$ cat config.mk
export PLATFORM = ihp-sg13g2
export DESIGN_NAME = step_rate_gen_flat
export DESIGN_NICKNAME = d
export VERILOG_FILES = /design/src/rtl/step_rate_if.sv /design/src/rtl/step_rate_gen.sv /design/src/flat_wrapper.sv
export SDC_FILE = /design/constraint.sdc
export NUM_CORES = 1
export LEC_CHECK = 0
export ABC_CLOCK_PERIOD_IN_PS = 2800
export BUFFER_PORTS_ARGS = -buffer_cell sg13g2_buf_4
export CAP_MARGIN = 30
export CORE_ASPECT_RATIO = 1.1
export CORE_MARGIN = 25
export CORE_UTILIZATION = 62
export DETAILED_ROUTE_END_ITERATION = 8
export GPL_ROUTABILITY_DRIVEN = 0
export PLACE_DENSITY = 0.82
export SYNTH_ARGS = -nofsm -noshare
export SYNTH_HDL_FRONTEND = slang
export SYNTH_SLANG_ARGS = --single-unit
$ cat constraint.sdc
create_clock -name clk -period 2.8 [get_ports clk]
set_input_delay 0.42 -clock clk [delete_from_list [all_inputs] [get_ports clk]]
set_output_delay 0.42 -clock clk [all_outputs]
set_load 0.03 [all_outputs]
$ cat src/rtl/step_rate_if.sv
// Bundle between the speed/keypad front end and the step-rate generator:
// requested motion on the way in, applied speed and coil drive on the way out.
interface step_rate_if;
  logic       enable;
  logic       dir;
  logic       half_step;
  logic [3:0] speed_value;
  logic [3:0] cur_speed;
  logic       step_pulse;
  logic [3:0] coils;
  logic       moving;
  logic [1:0] state_o;

  modport master (
    output enable, dir, half_step, speed_value,
    input  cur_speed, step_pulse, coils, moving, state_o
  );

  modport slave (
    input  enable, dir, half_step, speed_value,
    output cur_speed, step_pulse, coils, moving, state_o
  );
endinterface

$ cat src/rtl/step_rate_gen.sv
// Stepper step-rate generator: ramped speed code -> phase-accumulator step strobe
// plus 4-wire coil pattern, with a forced stop before any direction reversal.
module step_rate_gen #(
  parameter int CLK_HZ         = 50000000,
  parameter int STEPS_PER_UNIT = 10,
  parameter int RAMP_CYCLES    = 5000000,
  parameter int ACC_W          = 32
) (
  input  logic      clk,
  input  logic      rst,
  step_rate_if.slave bus
);

  localparam int RAMP_W = (RAMP_CYCLES > 1) ? $clog2(RAMP_CYCLES) : 1;

  typedef enum logic [1:0] {
    ST_STOP = 2'd0,
    ST_RUN  = 2'd1,
    ST_REV  = 2'd2
  } state_t;

  function automatic logic [3:0] coil_pattern(input logic [2:0] idx);
    case (idx)
      3'd0:    coil_pattern = 4'b1000;
      3'd1:    coil_pattern = 4'b1100;
      3'd2:    coil_pattern = 4'b0100;
      3'd3:    coil_pattern = 4'b0110;
      3'd4:    coil_pattern = 4'b0010;
      3'd5:    coil_pattern = 4'b0011;
      3'd6:    coil_pattern = 4'b0001;
      default: coil_pattern = 4'b1001;
    endcase
  endfunction

  // Full-step only lands on odd (two-phase-on) entries; from an even index this
  // is a single move to the neighbouring odd entry in the travel direction.
  function automatic logic [2:0] next_index(input logic [2:0] idx, input logic half, input logic fwd);
    logic [2:0] stride;
    stride = (half || !idx[0]) ? 3'd1 : 3'd2;
    next_index = fwd ? (idx + stride) : (idx - stride);
  endfunction

  state_t            state_q, state_d;
  logic [3:0]        cur_speed_q, cur_speed_d;
  logic [ACC_W-1:0]  acc_q, acc_d;
  logic [2:0]        idx_q, idx_d;
  logic              dir_q, dir_d;
  logic [RAMP_W-1:0] ramp_q, ramp_d;
  logic              step_q, step_d;
  logic [3:0]        coils_q, coils_d;
  logic              moving_q, moving_d;

  logic [3:0]        tgt_s;
  logic [3:0]        eff_tgt_s;
  logic              ramp_tick_s;
  logic [ACC_W-1:0]  inc_s;
  logic [ACC_W-1:0]  sum_s;

  always_comb begin
    tgt_s = (bus.speed_value > 4'd6) ? 4'd6 : bus.speed_value;
  end

  always_ff @(posedge clk or posedge rst) begin
    if (rst) begin
      state_q <= ST_STOP;
      dir_q   <= 1'b1;
    end else begin
      state_q <= state_d;
      dir_q   <= dir_d;
    end
  end

  // active_dir is only latched on leaving STOP, i.e. with the motor at rest
  always_comb begin
    state_d = state_q;
    dir_d   = dir_q;
    case (state_q)
      ST_STOP: begin
        if (bus.enable && (tgt_s != 4'd0)) begin
          dir_d   = bus.dir;
          state_d = ST_RUN;
        end else begin
          state_d = ST_STOP;
        end
      end
      ST_RUN: begin
        if (bus.dir != dir_q) begin
          state_d = ST_REV;
        end else if ((cur_speed_q == 4'd0) && (eff_tgt_s == 4'd0)) begin
          state_d = ST_STOP;
        end else begin
          state_d = ST_RUN;
        end
      end
      ST_REV: begin
        if (cur_speed_q == 4'd0) begin
          state_d = ST_STOP;
        end else if (bus.dir == dir_q) begin
          state_d = ST_RUN;
        end else begin
          state_d = ST_REV;
        end
      end
      default: begin
        state_d = ST_STOP;
      end
    endcase
  end

  always_comb begin
    if (!bus.enable || (state_q == ST_REV)) begin
      eff_tgt_s = 4'd0;
    end else begin
      eff_tgt_s = tgt_s;
    end
  end

  always_comb begin
    ramp_tick_s = (ramp_q == RAMP_W'(RAMP_CYCLES - 1));
    ramp_d      = ramp_tick_s ? '0 : (ramp_q + RAMP_W'(1));
    if (ramp_tick_s && (cur_speed_q < eff_tgt_s)) begin
      cur_speed_d = cur_speed_q + 4'd1;
    end else if (ramp_tick_s && (cur_speed_q > eff_tgt_s)) begin
      cur_speed_d = cur_speed_q - 4'd1;
    end else begin
      cur_speed_d = cur_speed_q;
    end
    moving_d = (cur_speed_d != 4'd0);
  end

  // Stepping uses the speed applied this cycle, so a same-cycle ramp tick
  // only affects the increment from the next cycle on.
  always_comb begin
    inc_s = ACC_W'(cur_speed_q) * ACC_W'(STEPS_PER_UNIT);
    sum_s = acc_q + inc_s;
    if (cur_speed_q == 4'd0) begin
      acc_d  = '0;
      step_d = 1'b0;
      idx_d  = idx_q;
    end else if (sum_s >= ACC_W'(CLK_HZ)) begin
      acc_d  = sum_s - ACC_W'(CLK_HZ);
      step_d = 1'b1;
      idx_d  = next_index(idx_q, bus.half_step, dir_q);
    end else begin
      acc_d  = sum_s;
      step_d = 1'b0;
      idx_d  = idx_q;
    end
    if (bus.enable || (cur_speed_q != 4'd0)) begin
      coils_d = coil_pattern(idx_d);
    end else begin
      coils_d = 4'b0000;
    end
  end

  always_ff @(posedge clk or posedge rst) begin
    if (rst) begin
      cur_speed_q <= 4'd0;
      acc_q       <= '0;
      idx_q       <= 3'd0;
      ramp_q      <= '0;
      step_q      <= 1'b0;
      coils_q     <= 4'b0000;
      moving_q    <= 1'b0;
    end else begin
      cur_speed_q <= cur_speed_d;
      acc_q       <= acc_d;
      idx_q       <= idx_d;
      ramp_q      <= ramp_d;
      step_q      <= step_d;
      coils_q     <= coils_d;
      moving_q    <= moving_d;
    end
  end

  assign bus.cur_speed  = cur_speed_q;
  assign bus.step_pulse = step_q;
  assign bus.coils      = coils_q;
  assign bus.moving     = moving_q;
  assign bus.state_o    = state_q;

endmodule

$ cat src/flat_wrapper.sv
// flat-port wrapper written by rule: the top's interface ports become plain ports
module step_rate_gen_flat 
#(
  parameter int CLK_HZ         = 50000000,
  parameter int STEPS_PER_UNIT = 10,
  parameter int RAMP_CYCLES    = 5000000,
  parameter int ACC_W          = 32
)
  (clk, rst, bus_enable, bus_dir, bus_half_step, bus_speed_value, bus_cur_speed, bus_step_pulse, bus_coils, bus_moving, bus_state_o);
  step_rate_if bus_i ();
  input  logic clk;
  input  logic rst;
  input wire logic [$bits(bus_i.enable)-1:0] bus_enable;
  input wire logic [$bits(bus_i.dir)-1:0] bus_dir;
  input wire logic [$bits(bus_i.half_step)-1:0] bus_half_step;
  input wire logic [$bits(bus_i.speed_value)-1:0] bus_speed_value;
  output wire logic [$bits(bus_i.cur_speed)-1:0] bus_cur_speed;
  output wire logic [$bits(bus_i.step_pulse)-1:0] bus_step_pulse;
  output wire logic [$bits(bus_i.coils)-1:0] bus_coils;
  output wire logic [$bits(bus_i.moving)-1:0] bus_moving;
  output wire logic [$bits(bus_i.state_o)-1:0] bus_state_o;
  assign bus_i.enable = bus_enable;
  assign bus_i.dir = bus_dir;
  assign bus_i.half_step = bus_half_step;
  assign bus_i.speed_value = bus_speed_value;
  assign bus_cur_speed = bus_i.cur_speed;
  assign bus_step_pulse = bus_i.step_pulse;
  assign bus_coils = bus_i.coils;
  assign bus_moving = bus_i.moving;
  assign bus_state_o = bus_i.state_o;
  step_rate_gen #(.CLK_HZ(CLK_HZ), .STEPS_PER_UNIT(STEPS_PER_UNIT), .RAMP_CYCLES(RAMP_CYCLES), .ACC_W(ACC_W)) u_core (.clk(clk), .rst(rst), .bus(bus_i));
endmodule
==> results.tsv, run 1 <==
stage	metric	value	unit
sta	slew_headroom	82.4	%
die	num_rows	32	
synth	netlist_instances	595	
synth	synth_common_cells	dfrbpq_1, nor2_1, nand2_1	
sta	tns	0	ns
power_and_ir_drop	switching_share	17.1	%
flow_run	cap_violations	0	
outcome	violations	fanout limit	
synth	yosys_warnings	1	
synth	seq_area_frac_synth	39.2	%
synth	synthMostInstantiatedCell	dfrbpq_1	
clocking	clock-sinks	70	
sta	fanout_violations	1	
power_and_ir_drop	irDropWorstVdd	3.01	mV
synth	ys_ff_latch	70	
worst_setup_path	end_kind	flop	
route	routedWlPerCell	23.2	um
die	io_pins	21	
route	wl_metal3	6.22	mm
die	start_util	64.1	%
synth	synth.distinct_cells	37	
sta	drv_slew	0	
worst_setup_path	r2r_slack	0.23	ns
sta	fin_hold_ws	0.277	ns
route	drc	0	
cells_and_area	area_growth	7.55	%
place	portBuffers	20	
synth	yosysTopAreaCellShare	39.2	%
global_route	grt_max_degree	17	
cells_and_area	drive_above_1_share	8.68	%
worst_setup_path	rr_endpoint	u_core.bus.coils[0]	
route	drt_wl_total	15.2	mm
sta	hold_viol_final	0	
worst_setup_path	r2r_start	u_core.bus.cur_speed[0]	
synth	synth_nets	604	
hold_path	hold_end	u_core.idx_q[1]	
synth	synth.area.top_cells	dfrbpq_1, xnor2_1, o21ai_1	
synth	avgSynthCellArea	14.7	um^2
cells_and_area	antenna_cells	0	
place	dp_hpwl	11.3	mm
clocking	cts_hold_buf	0	
global_route	antenna_found_initial	0	
route	drtPass1Iterations	4	
power_and_ir_drop	switchingPower	0.384	mW
sta	fin_crit_sh	91.7	%
worst_setup_path	critical_path_class	flop to flop	
hold_path	hp-start	u_core.idx_q[1]	
sta	fmax	0.389	GHz
clocking	clock_latency	0.33	ns
global_route	track_usage	7.36	%
synth	synth.cell_area	0.00875	mm^2
power_and_ir_drop	p_int	1.86	mW
power_and_ir_drop	seqPwrFrac	61.2	%
cells_and_area	final_nets	658	
route	ant_nets	0	
global_route	grt_pass1_wl	24.9	mm
clocking	clk_pin_slew	0.03	ns
hold_path	hp-class	flop to flop	
worst_setup_path	crit_path_max_fanout	8	
hold_path	whs_path_depth	1	
die	core_area	0.0136	mm^2
clocking	numCtsBuffers	17	
die	die-area	0.0285	mm^2
sta	rsz0062_at_grt	no	
power_and_ir_drop	clock_power_share	32.5	%
route	metal2Wirelength	8.24	mm
outcome	status	finished, violations left	
route	num_vias	4373	
sta	clock_skew	0.00850	ns
power_and_ir_drop	leakage	317	nW
route	dr.first_iter.drc_count	296	
power_and_ir_drop	p_comb_share	6.3	%
worst_setup_path	required	3.01	ns
die	fp.dieW	163	um
die	taps	0	
global_route	overflow	0	
worst_setup_path	start_kind	flop	
clocking	ctsLongestPathBuffers	2	
sta	setup_slack	0.232	ns
place	dp_slack	0.0923	ns
route	viasPerCell	6.66	
cells_and_area	fin_cells	657	
worst_setup_path	rr_worst_depth	15	
route	metal4_length	764	um
die	die_y	175	um
synth	yosysTopAreaCell	dfrbpq_1	
synth	synth_flop_cell	dfrbpq_1	
clocking	h-tree-depth	4	
worst_setup_path	critPathArrivalTime	2.78	ns
clocking	root_buffer	buf_4	
global_route	grt_pass1_vias	4131	
clocking	tritoncts	done	
sta	tightest_slew	0.442	ns
sta	final.min_clock_period	2.57	ns
sta	setup_viol	0	
power_and_ir_drop	p_per_area	239	mW/mm^2
place	place_inst	619	
[what timing repair did]
item                                    in CTS  in global routing
resized for setup                            0                  2
setup buffers                                0                 11
endpoints found under the setup margin       0                 18
[layout by cell type (no fill, tap or decap), types with 25 or more instances in the layout]
| cell type | netlist | final |
|---|---|---|
| buf_1 | 21 | 49 |
| a21oi_1 | 35 | 35 |
| nand2_1 | 54 | 54 |
| and2_1 | 28 | 28 |
| nor2_1 | 61 | 61 |
| dfrbpq_1 | 70 | 70 |
| inv_1 | 20 | 30 |
| nand3_1 | 25 | 25 |
| o21ai_1 | 53 | 53 |
| xnor2_1 | 40 | 40 |
[worst max-delay path, cell delays in order (launching register included)]
cell and delay, ns:
dfrbpq_1 0.25, buf_2 0.15, buf_1 0.11, and2_1 0.13
a21o_1 0.14, a221oi_1 0.30, buf_1 0.16, nor3_1 0.05
a22oi_1 0.16, nand3_1 0.15, a21oi_2 0.15, a21oi_2 0.14
buf_2 0.17, or3_1 0.17, xnor2_1 0.12, nor2b_1 0.13
[power by group through the flow]
stage,Combinational (mW),Clock [mW],Sequential (mW)
floorplan,0.0945,0,1.39
global placement,0.136,0,1.38
detailed placement,0.142,0,1.39
CTS,0.142,0.743,1.37
global route,0.156,0.788,1.37
finish,0.142,0.731,1.37
[metal layers]
| layer | track usage [%] | share of wire [%] |
|---|---|---|
| Metal2 | 19.7 | 54 |
| Metal3 | 10.7 | 41 |
| Metal4 | 0.0471 | 5.0 |
| Metal5 | 0 | 0.079 |
[cell families after synthesis]
kind of cell           synth area share, %
AND/OR/NAND/NOR                       28.6
AO/OA/AOI/OAI                         13.3
flip-flops                            39.2
buffers and inverters                 7.09
XOR/XNOR                              9.79
multiplexers                          2.07
[metrics by stage]
| step | power [mW] | utilization [%] | area (um^2) |
|---|---|---|---|
| 6_report | 2.25 | 69.0 | 9410 |
| 5_1_grt | 2.32 | 69.0 | 9410 |
| 4_1_cts | 2.26 | 68.3 | 9320 |
| 3_5_place_dp | 1.53 | 65.1 | 8880 |
| 3_3_place_gp | 1.52 | 65.1 | 8880 |
| 2_1_floorplan | 1.48 | - | 8750 |
[final cells by class]
type | instances | area (um^2)
timing repair buffer | 77 | 719
clock inverter | 10 | 54.4
clock buffer | 17 | 392
inverter | 21 | 116
multi-input combinational | 462 | 4700
fill | 660 | 4230
sequential | 70 | 3430
[registers in the layout, summed over array words and instances (netlist names)]
register	cells
u_core.bus.step_pulse	1
u_core.ramp_q	23
u_core.bus.cur_speed	4
u_core.idx_q	3
u_core.acc_q	31
u_core.bus.state_o	2
u_core.dir_q	1
u_core.bus.coils	4
u_core.bus.moving	1
[worst max-delay path by stage]
stage                                endpoint                    start  slack [ns]  cells after the start
after detailed placement     u_core.acc_q[10]  u_core.bus.cur_speed[0]        0.09                     14
final                     u_core.bus.coils[0]  u_core.bus.cur_speed[0]        0.23                     15
after global placement       u_core.acc_q[10]  u_core.bus.cur_speed[0]        0.27                     14
after floorplan              u_core.acc_q[21]  u_core.bus.cur_speed[3]        0.65                     15
after global routing         u_core.acc_q[10]  u_core.bus.cur_speed[1]        0.02                     13
after CTS                    u_core.acc_q[10]  u_core.bus.cur_speed[0]        0.08                     14
(Power assumes the default switching activity.)
==> inputs of run 2 (changes only) <==
--- a/config.mk
+++ b/config.mk
@@ -5,15 +5,15 @@
 export SDC_FILE = /design/constraint.sdc
 export NUM_CORES = 1
 export LEC_CHECK = 0
-export ABC_CLOCK_PERIOD_IN_PS = 2800
+export ABC_CLOCK_PERIOD_IN_PS = 3210
 export BUFFER_PORTS_ARGS = -buffer_cell sg13g2_buf_4
 export CAP_MARGIN = 30
 export CORE_ASPECT_RATIO = 1.1
 export CORE_MARGIN = 25
-export CORE_UTILIZATION = 62
+export CORE_UTILIZATION = 65
 export DETAILED_ROUTE_END_ITERATION = 8
 export GPL_ROUTABILITY_DRIVEN = 0
-export PLACE_DENSITY = 0.82
+export PLACE_DENSITY = 0.85
 export SYNTH_ARGS = -nofsm -noshare
 export SYNTH_HDL_FRONTEND = slang
 export SYNTH_SLANG_ARGS = --single-unit
==> constraint.sdc (replaced) <==
create_clock -name clk -period 3.21 [get_ports clk]
set_input_delay 0.4815 -clock clk [delete_from_list [all_inputs] [get_ports clk]]
set_output_delay 0.4815 -clock clk [all_outputs]
set_load 0.03 [all_outputs]
==> run 2 against run 1 <==
  * The run still ends with fanout limit unresolved
  * Sequential share of layout area is 0.51 points higher
  * Sequential power down 12%
  * Critical path depth stayed put
  * Critical path type unchanged
==> results.tsv, run 2 (same netlist as run 1, synthesis figures left out) <==
stage	metric	value	unit
sta	fanout_violations	1	
clocking	cts_hold_buf	0	
route	ant_nets	0	
die	taps	0	
die	fp.dieW	161	um
power_and_ir_drop	seqPwrFrac	61.2	%
die	die-area	0.0276	mm^2
place	dp_slack	0.476	ns
cells_and_area	drive_above_1_share	7.64	%
sta	drv_slew	0	
worst_setup_path	start_kind	flop	
worst_setup_path	required	3.43	ns
route	routedWlPerCell	23.3	um
global_route	track_usage	7.59	%
clocking	numCtsBuffers	17	
sta	rsz0062_at_grt	no	
sta	setup_slack	0.420	ns
power_and_ir_drop	switchingPower	0.332	mW
worst_setup_path	rr_endpoint	u_core.acc_q[17]	
cells_and_area	reg_top3	u_core.acc_q: 31 flops, u_core.ramp_q: 23 flops	
sta	hold_viol_final	0	
clocking	root_buffer	buf_4	
clocking	cts_resized	0	
hold_path	hp-class	flop to flop	
clocking	clock-sinks	70	
flow_run	cap_violations	0	
global_route	overflow	0	
clocking	h-tree-depth	4	
clocking	clk_pin_slew	0.03	ns
clocking	ctsLongestPathBuffers	2	
place	dp_hpwl	11.4	mm
cells_and_area	area_growth	6.06	%
hold_path	hold_end	u_core.ramp_q[3]	
die	num_rows	31	
clocking	clock_latency	0.33	ns
worst_setup_path	critical_path_class	flop to flop	
die	core_area	0.0129	mm^2
global_route	grt_pass1_wl	24.8	mm
clocking	tritoncts	done	
worst_setup_path	r2r_start	u_core.bus.cur_speed[2]	
sta	tns	0	ns
power_and_ir_drop	switching_share	17.0	%
route	drc	0	
sta	fin_crit_sh	86.9	%
route	dr.first_iter.drc_count	324	
worst_setup_path	r2r_slack	0.42	ns
worst_setup_path	critPathArrivalTime	3.01	ns
clocking	cts_setup_buffers	0	
route	wl_metal3	6.08	mm
cells_and_area	top_register	u_core.acc_q	
cells_and_area	largest_register_ffs	31	
power_and_ir_drop	leakage	277	nW
worst_setup_path	end_kind	flop	
outcome	violations	fanout limit	
global_route	grt_pass1_vias	4197	
power_and_ir_drop	clock_power_share	32.4	%
die	die_y	172	um
die	start_util	67.9	%
sta	setup_viol	0	
global_route	grt_max_degree	17	
power_and_ir_drop	irDropWorstVdd	2.56	mV
cells_and_area	fillers	598	
global_route	antenna_found_initial	0	
power_and_ir_drop	p_comb_share	6.3	%
sta	clock_skew	0.00550	ns
route	drt_wl_total	14.9	mm
sta	fmax	0.358	GHz
cells_and_area	final_common_cell	dfrbpq_1	
hold_path	whs_path_depth	1	
cells_and_area	layout_common_cells	dfrbpq_1, nor2_1, nand2_1, o21ai_1, buf_1	
worst_setup_path	crit_path_max_fanout	8	
hold_path	hp-start	u_core.ramp_q[3]	
route	drtPass1Iterations	4	
route	metal4_length	808	um
route	num_vias	4272	
power_and_ir_drop	p_int	1.62	mW
cells_and_area	final_nets	642	
sta	final.min_clock_period	2.79	ns
worst_setup_path	rr_worst_depth	15	
sta	tightest_slew	0.571	ns
route	viasPerCell	6.66	
route	metal2Wirelength	8.04	mm
cells_and_area	antenna_cells	0	
place	portBuffers	20	
die	io_pins	21	
outcome	status	finished, violations left	
power_and_ir_drop	p_per_area	211	mW/mm^2
sta	slew_headroom	77.2	%
==> run 2: changes by cell type in the layout (fill, tap and decap cells not counted), sizes merged <==
cell  before  now
buf       94   78
==> run 2: worst max-delay path by stage <==
stage,startpoint,endpoint
after floorplan,u_core.bus.cur_speed[3],u_core.acc_q[21]
after global placement,u_core.bus.cur_speed[2],u_core.acc_q[17]
after detailed placement,u_core.bus.cur_speed[2],u_core.acc_q[17]
after CTS,u_core.bus.cur_speed[2],u_core.acc_q[17]
after global routing,u_core.bus.cur_speed[2],u_core.acc_q[17]
final,u_core.bus.cur_speed[2],u_core.acc_q[17]
==> run 2: worst max-delay path, cell delays in order, from the launching register on <==
cell and delay [ns]:
dfrbpq_1 0.24, buf_1 0.18, buf_1 0.18, nor2b_1 0.19
a21o_1 0.15, a221oi_1 0.17, or2_1 0.16, o21ai_1 0.27
and4_1 0.23, a21oi_1 0.07, a21oi_2 0.15, buf_1 0.21
buf_1 0.15, a21oi_1 0.10, o21ai_1 0.11, and3_1 0.13
==> run 2: metrics by stage <==
step	instance area (um^2)	cells	util, %	power (mW)	hold slack (ns)
after global routing	9280	641	72.0	2.01	0.292
after CTS	9280	641	72.0	1.96	0.284
after floorplan	8750	595	-	1.29	0.259
after global placement	8830	614	68.6	1.33	0.269
after detailed placement	8830	614	68.6	1.33	0.272
final	9280	641	72.0	1.96	0.281
==> run 2: per-layer routing <==
layer   part of all wire (%)  track usage (%)
Metal2                    54             20.7
Metal3                    41             10.8
Metal4                   5.4            0.150
Metal5                     0                0
==> run 2: layout make-up <==
cell class	instances	area, um^2	share of cell area, %
clock buffer	17	392	4.22
clock inverter	10	54.4	0.587
inverter	21	116	1.25
multi-input combinational	462	4700	50.6
sequential	70	3430	37.0
timing repair buffer	61	588	6.34
==> run 2: power by group through the flow <==
stage	Sequential [mW]	Combinational, mW	Clock, mW
final	1.20	0.124	0.634
after CTS	1.20	0.124	0.640
after global placement	1.21	0.119	0
after detailed placement	1.21	0.123	0
after global routing	1.20	0.137	0.676
after floorplan	1.21	0.0825	0
